File: src/rtl/coh_noc_pkg.sv
// Shared coherent-NoC types: writeback entry states, request opcodes and line geometry.
package coh_noc_pkg;

  localparam int unsigned LINE_OFFSET_W = 6;
  localparam int unsigned ADDR_W        = 48;
  localparam int unsigned LINE_W        = 512;

  typedef enum logic [1:0] {
    FREE      = 2'd0,
    REQ       = 2'd1,
    WAIT_DBID = 2'd2,
    DATA      = 2'd3
  } wb_state_e;

  typedef enum logic [3:0] {
    REQ_READ_SHARED    = 4'h0,
    REQ_READ_UNIQUE    = 4'h1,
    REQ_WRITEBACK_FULL = 4'h8
  } req_opcode_e;

endpackage

File: src/rtl/rr_arbiter.sv
// Round-robin arbiter with a grant lock: once presented, a grant holds until advance.
module rr_arbiter #(
  parameter int unsigned N = 4
) (
  input  logic                 clk,
  input  logic                 rst_n,
  input  logic [N-1:0]         req,
  input  logic                 advance,
  output logic [N-1:0]         grant,
  output logic [$clog2(N)-1:0] grant_idx,
  output logic                 valid
);

  localparam int unsigned IDX_W = $clog2(N);

  logic [IDX_W-1:0] ptr_q;
  logic [IDX_W-1:0] lock_idx_q;
  logic             lock_q;
  logic [IDX_W-1:0] rr_idx;
  logic             rr_found;

  // First requester at or after the pointer, wrapping (N is a power of two).
  always_comb begin
    rr_found = 1'b0;
    rr_idx   = '0;
    for (int unsigned k = 0; k < N; k++) begin
      if (!rr_found && req[ptr_q + IDX_W'(k)]) begin
        rr_found = 1'b1;
        rr_idx   = ptr_q + IDX_W'(k);
      end
    end
  end

  assign grant_idx = lock_q ? lock_idx_q : rr_idx;
  assign valid     = lock_q | rr_found;
  assign grant     = valid ? (N'(1) << grant_idx) : '0;

  always_ff @(posedge clk) begin
    if (!rst_n) begin
      ptr_q      <= '0;
      lock_q     <= 1'b0;
      lock_idx_q <= '0;
    end else if (valid && advance) begin
      ptr_q  <= grant_idx + IDX_W'(1);
      lock_q <= 1'b0;
    end else if (valid) begin
      lock_q     <= 1'b1;
      lock_idx_q <= grant_idx;
    end
  end

endmodule

File: src/rtl/l1_wb_buffer.sv
// L1 victim writeback buffer: drops clean victims, drains dirty ones as WriteBackFull
// (req, CompDBIDResp, data) and serves fill/snoop lookups while lines are in flight.
module l1_wb_buffer
  import coh_noc_pkg::*;
#(
  parameter int unsigned NUM_ENTRIES = 4,
  parameter int unsigned TXNID_WIDTH = 8
) (
  input  logic                           clk,
  input  logic                           rst_n,
  input  logic                           evict_valid,
  output logic                           evict_ready,
  input  logic [47:0]                    evict_addr,
  input  logic [511:0]                   evict_data,
  input  logic                           evict_dirty,
  output logic                           req_valid,
  input  logic                           req_ready,
  output req_opcode_e                    req_opcode,
  output logic [47:0]                    req_addr,
  output logic [TXNID_WIDTH-1:0]         req_txnid,
  input  logic                           rsp_valid,
  input  logic [TXNID_WIDTH-1:0]         rsp_txnid,
  input  logic [TXNID_WIDTH-1:0]         rsp_dbid,
  output logic                           dat_valid,
  input  logic                           dat_ready,
  output logic [TXNID_WIDTH-1:0]         dat_txnid,
  output logic [511:0]                   dat_data,
  input  logic [47:0]                    lookup_addr,
  output logic                           lookup_hit,
  output logic [511:0]                   lookup_data,
  output logic                           rsp_err,
  output logic [$clog2(NUM_ENTRIES):0]   occupancy
);

  localparam int unsigned IDX_W = $clog2(NUM_ENTRIES);
  localparam int unsigned OCC_W = IDX_W + 1;
  localparam int unsigned TAG_W = ADDR_W - LINE_OFFSET_W;

  wb_state_e                st_q [NUM_ENTRIES];
  wb_state_e                st_d [NUM_ENTRIES];
  logic [TAG_W-1:0]         tag_q  [NUM_ENTRIES];
  logic [LINE_W-1:0]        data_q [NUM_ENTRIES];
  logic [TXNID_WIDTH-1:0]   dbid_q [NUM_ENTRIES];

  logic [NUM_ENTRIES-1:0]   free_vec, req_vec, data_vec, wait_match;
  logic [NUM_ENTRIES-1:0]   req_grant, dat_grant;
  logic [IDX_W-1:0]         req_idx, dat_idx, alloc_idx;
  logic [OCC_W-1:0]         occ_q;
  logic                     rsp_err_q;
  logic                     alloc, req_fire, dat_fire;
  logic                     unused_offset;

  assign unused_offset = ^{evict_addr[LINE_OFFSET_W-1:0], lookup_addr[LINE_OFFSET_W-1:0]};

  always_comb begin
    free_vec   = '0;
    req_vec    = '0;
    data_vec   = '0;
    wait_match = '0;
    for (int unsigned i = 0; i < NUM_ENTRIES; i++) begin
      free_vec[i]   = (st_q[i] == FREE);
      req_vec[i]    = (st_q[i] == REQ);
      data_vec[i]   = (st_q[i] == DATA);
      wait_match[i] = rsp_valid && (st_q[i] == WAIT_DBID) && (rsp_txnid == TXNID_WIDTH'(i));
    end
  end

  // Lowest-index free entry; ready looks only at registered state.
  always_comb begin
    alloc_idx = '0;
    for (int i = int'(NUM_ENTRIES) - 1; i >= 0; i--) begin
      if (free_vec[i]) alloc_idx = IDX_W'(i);
    end
  end

  assign evict_ready = |free_vec;
  assign alloc       = evict_valid && evict_ready && evict_dirty;
  assign req_fire    = req_valid && req_ready;
  assign dat_fire    = dat_valid && dat_ready;

  rr_arbiter #(.N(NUM_ENTRIES)) u_req_arb (
    .clk       (clk),
    .rst_n     (rst_n),
    .req       (req_vec),
    .advance   (req_fire),
    .grant     (req_grant),
    .grant_idx (req_idx),
    .valid     (req_valid)
  );

  rr_arbiter #(.N(NUM_ENTRIES)) u_dat_arb (
    .clk       (clk),
    .rst_n     (rst_n),
    .req       (data_vec),
    .advance   (dat_fire),
    .grant     (dat_grant),
    .grant_idx (dat_idx),
    .valid     (dat_valid)
  );

  always_comb begin
    for (int unsigned i = 0; i < NUM_ENTRIES; i++) begin
      st_d[i] = st_q[i];
      unique case (st_q[i])
        FREE:      if (alloc && (alloc_idx == IDX_W'(i))) st_d[i] = REQ;
        REQ:       if (req_fire && req_grant[i])           st_d[i] = WAIT_DBID;
        WAIT_DBID: if (wait_match[i])                      st_d[i] = DATA;
        DATA:      if (dat_fire && dat_grant[i])           st_d[i] = FREE;
        default:                                           st_d[i] = FREE;
      endcase
    end
  end

  always_ff @(posedge clk) begin
    if (!rst_n) begin
      for (int unsigned i = 0; i < NUM_ENTRIES; i++) st_q[i] <= FREE;
      occ_q     <= '0;
      rsp_err_q <= 1'b0;
    end else begin
      for (int unsigned i = 0; i < NUM_ENTRIES; i++) st_q[i] <= st_d[i];
      occ_q     <= occ_q + OCC_W'(alloc) - OCC_W'(dat_fire);
      rsp_err_q <= rsp_valid && !(|wait_match);
    end
  end

  // Payload storage needs no reset: every read is qualified by entry state.
  always_ff @(posedge clk) begin
    if (alloc) begin
      tag_q[alloc_idx]  <= evict_addr[ADDR_W-1:LINE_OFFSET_W];
      data_q[alloc_idx] <= evict_data;
    end
    for (int unsigned i = 0; i < NUM_ENTRIES; i++) begin
      if (wait_match[i]) dbid_q[i] <= rsp_dbid;
    end
  end

  // Lowest matching non-free entry wins.
  always_comb begin
    lookup_hit  = 1'b0;
    lookup_data = '0;
    for (int i = int'(NUM_ENTRIES) - 1; i >= 0; i--) begin
      if ((st_q[i] != FREE) && (tag_q[i] == lookup_addr[ADDR_W-1:LINE_OFFSET_W])) begin
        lookup_hit  = 1'b1;
        lookup_data = data_q[i];
      end
    end
  end

  assign req_opcode = REQ_WRITEBACK_FULL;
  assign req_addr   = req_valid ? {tag_q[req_idx], {LINE_OFFSET_W{1'b0}}} : '0;
  assign req_txnid  = req_valid ? TXNID_WIDTH'(req_idx) : '0;
  assign dat_txnid  = dat_valid ? dbid_q[dat_idx] : '0;
  assign dat_data   = dat_valid ? data_q[dat_idx] : '0;
  assign rsp_err    = rsp_err_q;
  assign occupancy  = occ_q;

endmodule

File: config.mk
export PLATFORM = asap7
export DESIGN_NAME = l1_wb_buffer
export DESIGN_NICKNAME = d
export VERILOG_FILES = /design/src/rtl/coh_noc_pkg.sv /design/src/rtl/rr_arbiter.sv /design/src/rtl/l1_wb_buffer.sv
export SDC_FILE = /design/constraint.sdc
export NUM_CORES = 2
export LEC_CHECK = 0
export BUFFER_PORTS_ARGS = -buffer_cell BUFx4_ASAP7_75t_R
export CAP_MARGIN = 20
export CORE_MARGIN = 1
export CORE_UTILIZATION = 60
export CORNER = WC
export CTS_CLUSTER_DIAMETER = 10
export DETAILED_ROUTE_END_ITERATION = 7
export PLACE_DENSITY = 0.85
export SYNTH_ARGS = -nofsm -noshare
export SYNTH_HDL_FRONTEND = slang
export SYNTH_HIERARCHICAL = 1
export SYNTH_MINIMUM_KEEP_SIZE = 0
export SYNTH_SLANG_ARGS = --single-unit
File: constraint.sdc
# times in ps, capacitances in fF
create_clock -name clk -period 1140 [get_ports clk]
set_clock_uncertainty 10 [all_clocks]
set_input_delay 228 -clock clk [delete_from_list [all_inputs] [get_ports clk]]
set_output_delay 228 -clock clk [all_outputs]
set_load 0.5 [all_outputs]
# Word-level counts from Yosys, hierarchy flattened
# Memories as Yosys holds them, arrays and structs flattened.
# Cells that the tools add are included.
# word_totals
elab_cells,223
ff_bits,14
ram_bits,2256
out_inout_bits,1100
mem_count,4
in_bits,631
# memory_table
memory,depth,word_bits,read_ports,rd_clocked_by_memory_dff,wr,line_no,text
data_q,4,512,5,0,1,l1_wb_buffer.sv:42,logic [LINE_W-1:0] data_q [NUM_ENTRIES];
tag_q,4,42,5,0,1,l1_wb_buffer.sv:41,logic [TAG_W-1:0] tag_q [NUM_ENTRIES];
dbid_q,4,8,1,0,1,l1_wb_buffer.sv:43,logic [TXNID_WIDTH-1:0] dbid_q [NUM_ENTRIES];
st_q,4,2,4,0,4,l1_wb_buffer.sv:39,wb_state_e st_q [NUM_ENTRIES];
# op_classes
shifts,2
muxes,97
addsub,10
n_reduce_logical,63
eq_ne,22
bitwise,9
magnitude_cmp,8
# op_table
op,n
$mux 512,5
$eq 42x42->1,4
$mux 2,38
$mux 48,1
$logic_and 1x1->1,37
$mux 1,35
$mux 8,4
$pmux 2 s4,4
$lt 2x3->1 const B,8
$reduce_or 8->1,3
$eq 2x2->1 const B,10
$bmux 1 s2,8
$eq 8x2->1 const B,2
$eq 2x1->1 const B,5
$logic_not 2->1,5
$add 2x1->2 const B,4
$add 2x2->2 const B,4
$eq 8x1->1 const B,1
$logic_not 8->1,1
$mux 4,2
$reduce_bool 2->1,4
$reduce_or 4->1,2
$shl 1x2->4 const A,2
$logic_not 1->1,7
other kinds (6),15

# Depth between registers and ports, before layout
# An unclocked memory read counts as a cell.
# depth
word_depth,21
mapped_depth,15
depth_no_buf,14

# By module
# Netlist, hierarchy kept.
# modules_own_cells
module,area_each_um2,n_inst,seq_area_each_um2,cells_per_inst
l1_wb_buffer,1926.324,1,659.016,15246
rr_arbiter,6.619,2,1.458,60

# Worst setup path after synthesis
# OpenSTA, ideal clock, no wires.
# synth_timing
kind,input-to-output
from,in lookup_addr[47]
to,out lookup_data[501]
path_buffers,4
setup_slack_ps,185.8
cell_stages,11
arrival_time_ps,716.2
required_time_ps,902.0
path_cell_list,BUFx3 -> XOR2x2 -> AND4x1 -> AND5x1 -> AND4x1 -> AND2x2 -> BUFx3 -> AOI211x1 -> BUFx3 -> BUFx2 -> AO222x2
# synth_via
elab_chain_len,6
word_cells_on_any_way,12
cone_classes,eq/ne: 4; mux: 4; reduce/logical: 4
# synth_lines
element,line_no,text
from (decl),l1_wb_buffer.sv:28,"input logic [47:0] lookup_addr,"
$eq 42x42->1,l1_wb_buffer.sv:142,if ((st_q[i] != FREE) && (tag_q[i] == lookup_addr[ADDR_W-1:LINE_OFFSET_W])) begin
$logic_and 1x1->1,l1_wb_buffer.sv:142,
$mux 512 (3 in a row),l1_wb_buffer.sv:142,
$mux 512 (*),l1_wb_buffer.sv:142,
to (decl),l1_wb_buffer.sv:30,"output logic [511:0] lookup_data,"
# Every way passes the cells marked *; elsewhere a longest branch is shown, timed or not.

# Worst setup path after layout
# layout_timing
from,in lookup_addr[24]
to,out lookup_data[364]
# Same word-level chain as after synthesis.

==> results_dict.tcl <==
set metrics [dict create \
    maxCapViolCount 0 \
    path_max_fanout 17 \
    whs_ps 88.7 \
    power.total_mw 5.40 \
    cts-buffers-inserted 139 \
    nNetsFinal 16800 \
    path_class "input pin to output port" \
    wl_m2_microns 17300 \
    hp-start "dbid_q[0][7]" \
    postRouteAntennaNets 0 \
    clock-sinks 2270 \
    num_io_pins 1731 \
    crit_path_end_kind "output port" \
    dp_hpwl_microns 44600 \
    clk_latency_ps 161 \
    grt_pass1_vias 134000 \
    dr_wl_m3_microns 28100 \
    grt_overflow_total 0 \
    dr.pass1.iters 5 \
    worst_slack_ps 7.88 \
    dr.first_iter.drc_count 4187 \
    status "finished with violations" \
    synth_area_sq_mm 0.00194 \
    grt_util_all_layers_pct 20.8 \
    detailedPlace.worstSlack_ps 27.5 \
    drv_slew 15 \
    crit_buf_inv 4 \
    dieArea_sq_mm 0.00346 \
    wl_m4_microns 14000 \
    row_count 210 \
    cp_cell_sequence "BUFx4 -> XOR2x2 -> AND4x1 -> AND5x1 -> AND3x2 -> BUFx6f -> BUFx2 -> AND4x1 -> OA21x2 -> AOI221x1 -> BUFx4" \
    violations "max-slew violations" \
    grt_start_max_net_pins 81 \
    ys_warn_count 34 \
    n_antenna_cell 0 \
    peakVddDrop_uv 1410 \
    finalSetupViolations 0 \
    coreArea_sq_mm 0.00322 \
    max_clock_freq_mhz 883 \
    finalCritPeriodShare_pct 99.3 \
    viasPerCell 9.39 \
    relSlewSlack_pct -1.83 \
    wl_per_cell_microns 3.76 \
    dieHeight_microns 58.9 \
    hp-class "flip-flop to flip-flop" \
    ys_seq_elements 2270 \
    fillers 15500 \
    crit_arrival_ps 894 \
    drc 0 \
    drive_above_1_share_pct 37.3 \
    worstMarginPinSlew_ps 326 \
    required_ps 902 \
    clk_pin_slew_worst_paths_ps 22 \
    drt_wl_total_microns 63700 \
    grt_pass1_wl_microns 88500 \
    syn_inst 15400 \
    r2r-start "st_q[2][0]" \
    initial_utilization_pct 60.2 \
    cp_slowest_cell "BUFx2" \
    regArea_sq_um 662 \
    root_buffer "BUFx16f" \
    htree_levels 4 \
    regToRegSetupSlack_ps 351 \
    vias 159000 \
    cts_hold_buf 0 \
    ys_seq_area_share_pct 34.1 \
    globalplace.congestion 0.651 \
    period_minus_slack_ps 1132 \
    clock_path_buffers 4 \
    cts_tree "built" \
    cpLargestDelayFamily "simple AND/OR/NAND/NOR gates" \
    p_per_area_mw_per_mm2 2500 \
    leakage_nw 31200 \
    area_growth_pct 11.2 \
    synth_cell_types 45 \
    portBuffers 1702 \
    start_kind "input pin" \
    multi_input_area_sq_mm 0.00110 \
    syn_avg_cell_area_sq_um 0.126 \
    fp.dieW_microns 58.9 \
    slowest_delay_ps 83 \
    hold_viol 0 \
    crit_path_start "lookup_addr[24]" \
]
stage by stage:
step                utilization (%)  cell area, sq um  setup TNS (ps)  cells
global route                   67.0              2160           -2.41  16900
global placement               64.5              2080               0  16600
floorplan                         -              1940               0  15400
detailed placement             64.5              2080               0  16600
CTS                            66.9              2160               0  16900
finish                         67.0              2160               0  16900
worst paths after layout:
check,cells after the start,to
max,11,lookup_data[364]
min,2,dbid_q[0][7]
max reg2reg,10,occupancy[2]
min reg2reg,2,dbid_q[0][7]
state kept, by name, summed over array words and instances (netlist names):
| register | flops |
|---|---|
| data_q | 2048 |
| dbid_q | 32 |
| u_req_arb/lock_idx_q | 2 |
| u_dat_arb/lock_idx_q | 2 |
| u_dat_arb/lock_q | 1 |
| u_dat_arb/ptr_q | 2 |
| st_q | 8 |
| rsp_err | 1 |
| occupancy | 3 |
| u_req_arb/lock_q | 1 |
| tag_q | 168 |
| u_req_arb/ptr_q | 2 |
power breakdown:
group | internal (mW) | leakage, nW | switching (mW)
Sequential | 2.39 | 7180 | 0.284
Clock | 1.13 | 1670 | 0.708
Combinational | 0.491 | 22300 | 0.367
final cells by class:
type	count	share of cell area, %
tie	16	0.0324
inverter	1185	2.43
clock buffer	211	3.36
multi-input combinational	10200	51.1
timing repair inverter	1	0.00541
clock inverter	33	0.231
timing repair buffer	2349	11.3
sequential	2270	30.7
tap	632	0.854
cell families after synthesis:
family                     synth area share, %
xor gates and xnor gates                 0.909
other                                  0.00451
AOI/OAI and AO/OA                         34.1
buffers and inverters                     9.12
adders and majority gates               0.0105
DFF                                       34.1
and+or+nand+nor                           21.8
cell usage in the layout, fill, tap and decap left out, types with 28 or more instances in the layout:
master and instances:
NAND2x1 1177, AND4x1 512, BUFx6f 235, BUFx4 1702
NOR2x1 1685, XNOR2x2 28, INVx1 1176, OAI21x1 29
OR5x1 488, OR4x1 44, OA211x2 1149, BUFx24 134
AO222x2 29, XOR2x2 71, OA31x2 483, BUFx3 120
DFFHQNx1 2269, BUFx5 88, AOI221x1 485, OA21x2 1081
BUFx2 210, AND2x2 588, AO21x1 2236
routing by layer:
layer,GRT usage (%),vias up,share of wire (%)
M7,0,-,0.0031
M6,0.327,26,0.23
M5,7.95,94,6.6
M4,12.5,2082,22
M3,39.0,16700,44
M2,43.5,84100,27
M1,-,55900,-
worst min-delay path, cell delays in order (launching register included):
cell      delay (ps)
DFFHQNx1          79
NAND2x1           17
OA21x2            24
cell usage after synthesis, drive strengths merged:
master	number	area, sq um
NAND3	2	0.321
AND4	517	52.8
AOI22	8	1.17
AO21	2236	196
AND3	22	1.92
XNOR2	36	5.89
AND2	589	51.5
OAI22	8	1.17
OR3	12	1.05
OA21	1081	110
XOR2	73	11.7
AND5	6	0.700
AOI211	5	0.875
NAND2	1180	103
OR2	11	0.962
TIEHI	1	0.0437
AOI21	2	0.233
BUF	1692	125
AO22	7	0.919
AO221	13	1.90
NOR2	1688	148
NOR3	1	0.160
OR5	490	57.2
OAI21	29	3.38
AOI221	485	99.0
OA211	1149	134
DFFHQN	2270	662
OR4	46	4.71
FA	1	0.204
TIELO	1	0.0437
OA31	483	106
OA222	2	0.350
AO222	29	5.07
INV	1185	52.0
OA22	6	0.875
timing repair:
item | CTS | global route
cloned | 1 | 0
resized for setup | 17 | 19
endpoints found under the hold margin | 0 | 0
setup endpoints to repair | 556 | 195
setup buffers | 10 | 14
pin swaps | 1 | 10
Note: power is estimated with default switching activity, not from simulation.
